## src/rtl/fsm_sequenciador_linha.sv

```systemverilog
// Bottling-line station sequencer: conveyor, fill hand-off, corking timer and per-box counting.
// Sits above the filling FSM; stuck or lost fills latch into a sticky error state.
module fsm_sequenciador_linha #(
    parameter int unsigned TIMEOUT_ENCHER = 1000,
    parameter int unsigned TEMPO_ROLHA    = 50,
    parameter int unsigned LOTE           = 12,
    parameter int unsigned CNT_W          = 8
) (
    input  logic             CLOCK,
    input  logic             RESET,
    input  logic             START,
    input  logic             SENSOR_POSICAO,
    input  logic             GARRAFA_CHEIA,
    output logic             MOTOR_ESTEIRA,
    output logic             GARRAFA_PRESENTE,
    output logic             ATUADOR_ROLHA,
    output logic             CAIXA_COMPLETA,
    output logic             ERRO_TIMEOUT,
    output logic [CNT_W-1:0] CONTADOR_GARRAFAS
);

    localparam int unsigned TMAX = (TIMEOUT_ENCHER > TEMPO_ROLHA) ? TIMEOUT_ENCHER : TEMPO_ROLHA;
    localparam int unsigned TW   = (TMAX > 1) ? $clog2(TMAX) : 1;

    localparam logic [TW-1:0]    FIM_ENCHER = TW'(TIMEOUT_ENCHER - 1);
    localparam logic [TW-1:0]    FIM_ROLHA  = TW'(TEMPO_ROLHA - 1);
    localparam logic [CNT_W-1:0] LOTE_CNT   = CNT_W'(LOTE);

    typedef enum logic [2:0] {
        StParado   = 3'd0,
        StAvancar  = 3'd1,
        StEncher   = 3'd2,
        StArrolhar = 3'd3,
        StLiberar  = 3'd4,
        StErro     = 3'd5
    } estado_e;

    estado_e          estado_q, estado_d;
    logic [TW-1:0]    timer_q, timer_d;
    logic [CNT_W-1:0] contador_q, contador_d;
    logic [CNT_W-1:0] contador_inc;
    logic             caixa_q, caixa_d;

    always_comb begin
        estado_d     = estado_q;
        timer_d      = '0;
        contador_d   = contador_q;
        contador_inc = contador_q + CNT_W'(1);
        caixa_d      = 1'b0;

        case (estado_q)
            StParado: begin
                if (START) estado_d = StAvancar;
            end
            StAvancar: begin
                // A stop request beats a bottle arriving in the same cycle.
                if (!START)              estado_d = StParado;
                else if (SENSOR_POSICAO) estado_d = StEncher;
            end
            StEncher: begin
                timer_d = timer_q + TW'(1);
                if (GARRAFA_CHEIA)              estado_d = StArrolhar;
                else if (!SENSOR_POSICAO)       estado_d = StErro;
                else if (timer_q == FIM_ENCHER) estado_d = StErro;
            end
            StArrolhar: begin
                timer_d = timer_q + TW'(1);
                if (timer_q == FIM_ROLHA) begin
                    estado_d = StLiberar;
                    if (contador_inc == LOTE_CNT) begin
                        contador_d = '0;
                        caixa_d    = 1'b1;
                    end else begin
                        contador_d = contador_inc;
                    end
                end
            end
            StLiberar: begin
                // The released bottle must clear the sensor before anything else happens.
                if (!SENSOR_POSICAO) estado_d = START ? StAvancar : StParado;
            end
            StErro: begin
                estado_d = StErro;
            end
            default: begin
                estado_d = StParado;
            end
        endcase

        if (estado_d != estado_q) timer_d = '0;
    end

    always_ff @(posedge CLOCK or posedge RESET) begin
        if (RESET) begin
            estado_q   <= StParado;
            timer_q    <= '0;
            contador_q <= '0;
            caixa_q    <= 1'b0;
        end else begin
            estado_q   <= estado_d;
            timer_q    <= timer_d;
            contador_q <= contador_d;
            caixa_q    <= caixa_d;
        end
    end

    always_comb begin
        MOTOR_ESTEIRA     = (estado_q == StAvancar) || (estado_q == StLiberar);
        GARRAFA_PRESENTE  = (estado_q == StEncher) || (estado_q == StArrolhar);
        ATUADOR_ROLHA     = (estado_q == StArrolhar);
        ERRO_TIMEOUT      = (estado_q == StErro);
        CAIXA_COMPLETA    = caixa_q;
        CONTADOR_GARRAFAS = contador_q;
    end

endmodule

```

## config.mk

```make
export PLATFORM = asap7
export DESIGN_NAME = fsm_sequenciador_linha
export DESIGN_NICKNAME = d
export VERILOG_FILES = /design/src/rtl/fsm_sequenciador_linha.sv
export SDC_FILE = /design/constraint.sdc
export NUM_CORES = 1
export LEC_CHECK = 0
export ABC_AREA = 1
export BUFFER_PORTS_ARGS = -buffer_cell BUFx2_ASAP7_75t_R
export CORE_MARGIN = 1.5
export CORE_UTILIZATION = 25
export CORNER = TC
export DETAILED_ROUTE_END_ITERATION = 6
export GPL_ROUTABILITY_DRIVEN = 0
export SYNTH_ARGS = -nofsm -noshare
export SYNTH_HDL_FRONTEND = slang
export SYNTH_SLANG_ARGS = --single-unit
```

## constraint.sdc

```tcl
# times in ps, capacitances in fF
create_clock -name CLOCK -period 353 [get_ports CLOCK]
set_input_delay 70.6 -clock CLOCK [delete_from_list [all_inputs] [get_ports CLOCK]]
set_output_delay 70.6 -clock CLOCK [all_outputs]
set_load 3 [all_outputs]
```

# Yosys cells after proc, flatten, opt, wreduce, memory -nomap -nowiden
# Index checks and enable logic that the tools add are counted.
dict set report totals {
  regBits 22
  out_inout_bits 13
  inputBits 5
  word_cells 36
}
dict set report op_classes {
  n_reduce_logical 5
  n_eq_ne 9
  mux 16
  add_sub_neg 2
}
# cell n
set op_table {}
lappend op_table {{$mux W3} 8}
lappend op_table {{$mux W10} 2}
lappend op_table {{$pmux W3 S6} 1}
lappend op_table {{$add A10 B1 Y10 const B} 1}
lappend op_table {{$eq A10 B10 Y1 const B} 1}
lappend op_table {{$eq A10 B6 Y1 const B} 1}
lappend op_table {{$add A8 B1 Y8 const B} 1}
lappend op_table {{$eq A8 B4 Y1 const B} 1}
lappend op_table {{$mux W8} 1}
lappend op_table {{$eq A3 B2 Y1 const B} 2}
lappend op_table {{$eq A3 B3 Y1 const B} 2}
lappend op_table {{$mux W1} 4}
lappend op_table {{$eq A3 B1 Y1 const B} 1}
lappend op_table {{$logic_not A3 Y1} 1}
lappend op_table {{$ne A3 B3 Y1} 1}
lappend op_table {{$logic_or A1 B1 Y1} 2}
lappend op_table {{$reduce_and A2 Y1} 1}
lappend op_table {{$reduce_or A2 Y1} 1}

# Depth between registers and ports, before layout
# Gate-level depths: netlist (run 1).
dict set report logic_depth {
  ltp_word 7
  mapped_depth 10
  ltp_nobuf 9
}

# Worst setup path after synthesis (run 1)
# Ideal clock, no wire load.
dict set report synth_path {
  path_kind {register -> register}
  from {reg timer_q[4]}
  to {reg timer_q[0]}
  stages_incl_launch_ff 10
  arrival_time_ps 249.4
  n_path_buf 0
  setup_time_ps 27.3
  slack_ps 76.3
  required_ps 325.7
  path_cell_list {DFFASRHQNx1 > INVx1 > NAND2x1 > NOR2x1 > INVx1 > OAI21x1 > OAI21x1 > OAI21x1 > NAND2x2 > NOR3x1}
}
dict set report synth_via {
  elab_chain_cells 7
  elab_cells_between_ends 9
  cone_classes {eq/ne: 3; mux: 6}
}
# item line_no
set synth_lines {}
lappend synth_lines {{start, declared} 39} ;# logic [TW-1:0] timer_q, timer_d;
lappend synth_lines {{start signal, assigned} 101} ;# timer_q <= timer_d;
lappend synth_lines {{$eq A10 B10 Y1} 64} ;# else if (timer_q == FIM_ENCHER) estado_d = StErro;
lappend synth_lines {{$mux W3} 64}
lappend synth_lines {{$mux W3} 63} ;# else if (!SENSOR_POSICAO) estado_d = StErro;
lappend synth_lines {{$mux W3} 62} ;# if (GARRAFA_CHEIA) estado_d = StArrolhar;
lappend synth_lines {{$pmux W3 S6 *} 51} ;# case (estado_q)
lappend synth_lines {{$ne A3 B3 Y1 *} 90} ;# if (estado_d != estado_q) timer_d = '0;
lappend synth_lines {{$mux W10 *} 90}
lappend synth_lines {{named net timer_d[0]} 39}
# The timed path passes the listed nets; every way through them passes the cells marked *.
# A chain may end at the register's enable or synchronous reset.

# Final worst setup path (run 1)
dict set report layout_path {
  from {reg estado_q[2]}
  to {out MOTOR_ESTEIRA}
}
dict set report layout_via {
  elab_chain_cells 2
  elab_cells_between_ends 3
  cone_classes {eq/ne: 2; reduce/logical: 1}
}
# item line_no
set layout_lines {}
lappend layout_lines {{start, declared} 38} ;# estado_e estado_q, estado_d;
lappend layout_lines {{start signal, assigned} 95} ;# estado_q <= StParado;
lappend layout_lines {{start signal, assigned} 100} ;# estado_q <= estado_d;
lappend layout_lines {{$eq A3 B1 Y1 or $eq A3 B3 Y1 (tied branches)} 108} ;# MOTOR_ESTEIRA = (estado_q == StAvancar) || (estado_q == StLiberar);
lappend layout_lines {{$logic_or A1 B1 Y1 *} 108}
lappend layout_lines {{end, declared} 14} ;# output logic MOTOR_ESTEIRA,
# Every way passes the cells marked *; elsewhere a longest branch is shown, timed or not.

==> results.toml, run 1 <==
[power_and_ir_drop]
powerDensity_mw_per_mm2 = 7841
switching_share_pct = 55.42
vdd_drop_max_mv = 2.423
leakagePower_nw = 21.04
p_comb_share_pct = 61.0
p_int_mw = 0.1058
pwr-share-clk_pct = 13.0
switchingPower_mw = 0.1315
seq_power_share_pct = 25.9

[timing]
final_hold_viol_count = 0
max_freq_mhz = 3094
period_minus_slack_ps = 323.2
finalCritPeriodShare_pct = 91.55
finClkSkew_ps = 4.853
setup_viol = 0
max_slew_margin_pct = 40.32
tightest_slew_ps = 191.0
finalSetupTns_ps = 0
drv_slew = 0
rsz0062_at_grt = "false"

[routing]
wl_m3_um = 227
num_vias = 1728
finalWirelength_um = 462
wl_m4_um = 36
wirelength_m2_um = 187
via_per_inst = 5.503
ant_nets = 0
dr.pass1.iters = 3
drt_drc_violations_left = 0
drtIter0Drc = 34
routedWlPerCell_um = 1.471

[layout]
fillers = 509
final_layout_size_suffix_gt1_share_pct = 20.83
layout_common_cells = "26 x INVx1, 24 x NAND2x1, 23 x NOR2x1"
area_delta_synth_final_pct = 15.85
layout_commonest_cell = "INVx1"
fin_util_pct = 29.69
final_net_count = 247
antennaDiodeCount = 0

[clock_tree]
clockRootBuffer = "BUFx2"
clk_path_buf_depth = 2
cts.clk_slew.worst_paths_ps = 36
clock_latency_ps = 48
cts_hold_buffers = 0
cts_buffers = 3
cts_tree = "done"
clkSinkCount = 22
htree_levels = 1
postCtsSetupRepairBufs = 0
cts_resized = 0

[worst_setup_path]
crit_path_end_kind = "primary output"
setup.worst_path.class = "flop to primary output"
crit_path_start_kind = "flop"
arrival_ps = 253
required_ps = 282
critPathMaxFanout = 7

[global_routing]
grt_pass1_vias = 1668
grt_pass1_wl_um = 780
grt-ovfl-total = 0
grt_usage_pct = 3.314
grt_max_degree = 23

[die]
io_pins = 18
die_w_um = 13.22
start_util_pct = 25.63
core_um2 = 102.0
fp.dieH_um = 13.22
rows = 37
die_area_um2 = 174.8

[logic_synthesis]
ys_warn_count = 1
synth_cells = 201
ys_seq_elements = 22
synth_top_area_share_pct = 31.92
synth_area_leader_cell = "DFFASRHQNx1"
syn-mean-instance-area_um2 = 0.1300
ys_types = 27
syn_area_um2 = 26.13
ys_top_cells_by_area = "DFFASRHQNx1 32%, NOR3x1 9.8%, NAND2x1 8.0%"
seq_area_frac_synth_pct = 31.92

[run_status]
status = "completed"

[hold_path]
hold_path_class = "input pin to flop"

[place]
dp.final_hpwl_um = 368.4
portBuffers = 17

[flow_run]
maxCapViolations = 0
-- kinds of logic after synthesis --
logic type                after synthesis  share of synthesized area, %
AOI/OAI and AO/OA                      31                         12.95
buffers and inverters                  38                         8.594
xor gates and xnor gates                7                         4.297
other                                   1                        0.1674
DFF                                    22                         31.92
and+or+nand+nor                       102                         42.08
-- critical path: stages, from the launching register on --
cell,delay [ps]
DFFASRHQNx1,76
BUFx3,33
INVx1,25
NAND3x1,25
NAND2x2,18
BUFx2,26
-- power groups by stage --
stage          registers (mW)  logic [mW]  clock network [mW]
2_1_floorplan          0.0582       0.141                   0
3_5_place_dp           0.0633       0.145                   0
3_3_place_gp           0.0631       0.145                   0
6_report               0.0616       0.145              0.0309
5_1_grt                0.0620       0.151              0.0340
4_1_cts                0.0616       0.146              0.0323
-- per-stage QoR --
stage	instance area [um^2]	worst slack (ps)	power, mW	hold WS [ps]	cells
final	30.27	29.84	0.2373	57.56	314
after global routing	30.27	22.25	0.2470	57.27	314
after CTS	30.27	28.87	0.2397	56.35	314
after floorplan	27.05	76.25	0.1992	80.15	222
after detailed placement	30.05	43.43	0.2086	82.52	311
after global placement	30.05	44.14	0.2082	81.85	311
-- state kept, by name, indices dropped and copies added, names as in the netlist --
register,flops
CAIXA_COMPLETA,1
CONTADOR_GARRAFAS,8
estado_q,3
timer_q,10
-- area by class of cell --
| type | count | area, um^2 | share of cell area, % |
|---|---|---|---|
| multi-input combinational | 140 | 15.50 | 51.20 |
| sequential | 22 | 8.340 | 27.55 |
| tap | 74 | 2.158 | 7.129 |
| timing repair buffer | 21 | 1.589 | 5.250 |
| inverter | 32 | 1.502 | 4.961 |
| tie | 22 | 0.9623 | 3.179 |
| clock buffer | 3 | 0.2187 | 0.7225 |
-- final timing paths --
path,start,endpoint,slack [ps],cells after the start
setup / recovery,estado_q[2]$_DFF_PP0_,MOTOR_ESTEIRA,30,5
hold reg to reg,CONTADOR_GARRAFAS[3]$_DFFE_PP0P_,CONTADOR_GARRAFAS[3]$_DFFE_PP0P_,80,3
max in group asynchronous,RESET,estado_q[2]$_DFF_PP0_,255,2
min in group asynchronous,RESET,timer_q[0]$_DFF_PP0_,64,2
setup reg to reg,timer_q[4]$_DFF_PP0_,timer_q[1]$_DFF_PP0_,43,8
hold / removal,GARRAFA_CHEIA,estado_q[1]$_DFF_PP0_,58,4
-- metal layers --
layer | GRT usage, % | share of wire, %
M7 | 0 | 0
M3 | 6.687 | 49
M6 | 0 | 0
M2 | 7.681 | 40
M5 | 0.5755 | 2.2
M4 | 1.120 | 7.8
-- synth_stat cells --
cell          n
NOR2x1       23
TIEHIx1       1
INVx1        26
OR2x2         2
NOR3x1       16
BUFx3         1
DFFASRHQNx1  22
INVx2         5
INVx3         1
OR2x4         1
OAI21x1      13
XOR2x2        7
AND2x2        6
AOI211x1      1
AOI21x1       7
BUFx6f        4
OR4x1         1
NOR2x2        1
AND4x1        2
AND5x1        3
AO21x1       10
NAND2x1      24
OR3x1         8
AND3x1        5
NAND3x1       7
NAND2x2       3
BUFx2         1
No activity file was read; power rests on OpenSTA's default activity.
==> run 2, diff against run 1 <==
--- a/config.mk
+++ b/config.mk
@@ -12,6 +12,7 @@
 export CORNER = TC
 export DETAILED_ROUTE_END_ITERATION = 6
 export GPL_ROUTABILITY_DRIVEN = 0
+export SLEW_MARGIN = 10
 export SYNTH_ARGS = -nofsm -noshare
 export SYNTH_HDL_FRONTEND = slang
 export SYNTH_SLANG_ARGS = --single-unit
==> constraint.sdc (replaced) <==
# times in ps, capacitances in fF
create_clock -name CLOCK -period 260 [get_ports CLOCK]
set_input_delay 52 -clock CLOCK [delete_from_list [all_inputs] [get_ports CLOCK]]
set_output_delay 52 -clock CLOCK [all_outputs]
set_load 3 [all_outputs]
==> results.toml, run 2 (synthesis gave the netlist of run 1 again) <==
[run_status]
status = "complete, but fails checks"
violations = "setup timing"

[worst_setup_path]
crit_path_end_kind = "primary output"
r2r_start = "estado_q[0]$_DFF_PP0_"
critPathMaxFanout = 2
setup.worst_path.class = "flop to primary output"
crit_path_start_kind = "flop"
arrival_ps = 225
crit_slowest_cell = "DFFASRHQNx1"
worstPathCellList = "BUFx6f -> OR3x1 -> BUFx3 -> INVx2 -> BUFx6f"
critPathMaxStageDelay_ps = 74
reg2reg_to = "timer_q[8]$_DFF_PP0_"
required_ps = 208
worst_path_most_repeated_cell = "BUFx6f"
r2r_cells = 9
r2r_setup_slack_ps = -14

[routing]
drt_drc_violations_left = 0
num_vias = 1959
drtIter0Drc = 3
ant_nets = 0
via_per_inst = 5.280
finalWirelength_um = 518
routedWlPerCell_um = 1.396
dr.pass1.iters = 4

[layout]
layout_common_cells = "49 x BUFx3, 24 x NAND2x1, 23 x NOR2x1"
top_register = "timer_q"
layout_commonest_cell = "BUFx3"
fin_area_um2 = 36.79
fin_util_pct = 36.08
final_net_count = 303
largest_reg_flops = 10
final_layout_size_suffix_gt1_share_pct = 39.06
finalNonFillerCells = 371
area_delta_synth_final_pct = 40.79
antennaDiodeCount = 0

[die]
core_um2 = 102.0
rows = 37
io_pins = 18
die_area_um2 = 174.8
fp.dieH_um = 13.22
die_w_um = 13.22
start_util_pct = 25.63

[place]
post-place-cells = 353
place_ws_ps = -15.99
dp.final_hpwl_um = 421.1
portBuffers = 17
dpl-instance-area_um2 = 34.23

[timing]
rsz0062_at_grt = "true"
finalCritPeriodShare_pct = 106.7
drv_slew = 0
finClkSkew_ps = 4.786
setup_viol = 14
final_hold_viol_count = 0
setup_ws_ps = -17.29
finalSetupTns_ps = -189.0
max_slew_margin_pct = 78.04
period_minus_slack_ps = 277.3
max_freq_mhz = 3606
hold_slack_ps = 23.54
tightest_slew_ps = 70.27

[clock_tree]
cts.clk_slew.worst_paths_ps = 38
clk_path_buf_depth = 2
cts_tree = "done"
cts_hold_buffers = 0
htree_levels = 1
clockRootBuffer = "BUFx2"
cts_buffers = 3
clock_latency_ps = 49
clkSinkCount = 22

[power_and_ir_drop]
leakagePower_nw = 34.30
switching_share_pct = 46.98
pwr-share-clk_pct = 12.3
p_int_mw = 0.2388
vdd_drop_max_mv = 3.403
powerDensity_mw_per_mm2 = 12250
p_comb_share_pct = 70.7
switchingPower_mw = 0.2116
total_power_mw = 0.4505
seq_power_share_pct = 17.0

[global_routing]
grt_pass1_wl_um = 871
grt_usage_pct = 3.799
grt-ovfl-total = 0
grt_max_degree = 23
grt_pass1_vias = 1871

[hold_path]
hold_path_class = "input pin to asynchronous set/reset pin"

[flow_run]
maxCapViolations = 0
==> run 2: what timing repair did <==
action	4_1_cts	5_1_grt
cloned	1	0
hold endpoints to repair	0	0
pin swaps	11	8
gates resized for setup	26	2
endpoints found under the setup margin	14	23
setup buffers	10	4
==> run 2: worst max-delay path, delay by kind of cell (launching register included) <==
family	cells	cell delay (ps)
buffers and inverters	4	70
flip-flops	1	74
AND/OR/NAND/NOR	1	32
==> run 2: worst max path at each step <==
stage	depth (start not counted)	end	start
finish	5	ERRO_TIMEOUT	estado_q[0]$_DFF_PP0_
global placement	7	timer_q[6]$_DFF_PP0_	estado_q[2]$_DFF_PP0_
CTS	5	ERRO_TIMEOUT	estado_q[0]$_DFF_PP0_
floorplan	9	timer_q[0]$_DFF_PP0_	estado_q[1]$_DFF_PP0_
global route	6	GARRAFA_PRESENTE	estado_q[2]$_DFF_PP0_
detailed placement	8	timer_q[8]$_DFF_PP0_	estado_q[1]$_DFF_PP0_
==> run 2: power by group through the flow <==
stage	registers (mW)	logic (mW)	clock network [mW]
floorplan	0.0790	0.192	0
global placement	0.0817	0.257	0
detailed placement	0.0817	0.258	0
CTS	0.0766	0.318	0.0570
global route	0.0771	0.332	0.0600
finish	0.0767	0.318	0.0552
==> run 2: layout make-up <==
| cell class | count | area, um^2 |
|---|---|---|
| Tie cell | 22 | 0.9623 |
| Sequential cell | 22 | 8.340 |
| Fill cell | 547 | 65.17 |
| Clock buffer | 4 | 0.3937 |
| Inverter | 32 | 1.633 |
| Timing Repair Buffer | 76 | 7.275 |
| Multi-Input combinational cell | 141 | 16.02 |
| Tap cell | 74 | 2.158 |
==> run 2: metal layers <==
layer	wire length, um	vias up	GRT usage [%]
M7	0	-	0
M6	0	0	0
M5	10	0	0.6676
M4	40	10	1.277
M3	263	69	8.018
M1	-	815	-
M2	204	1065	8.394
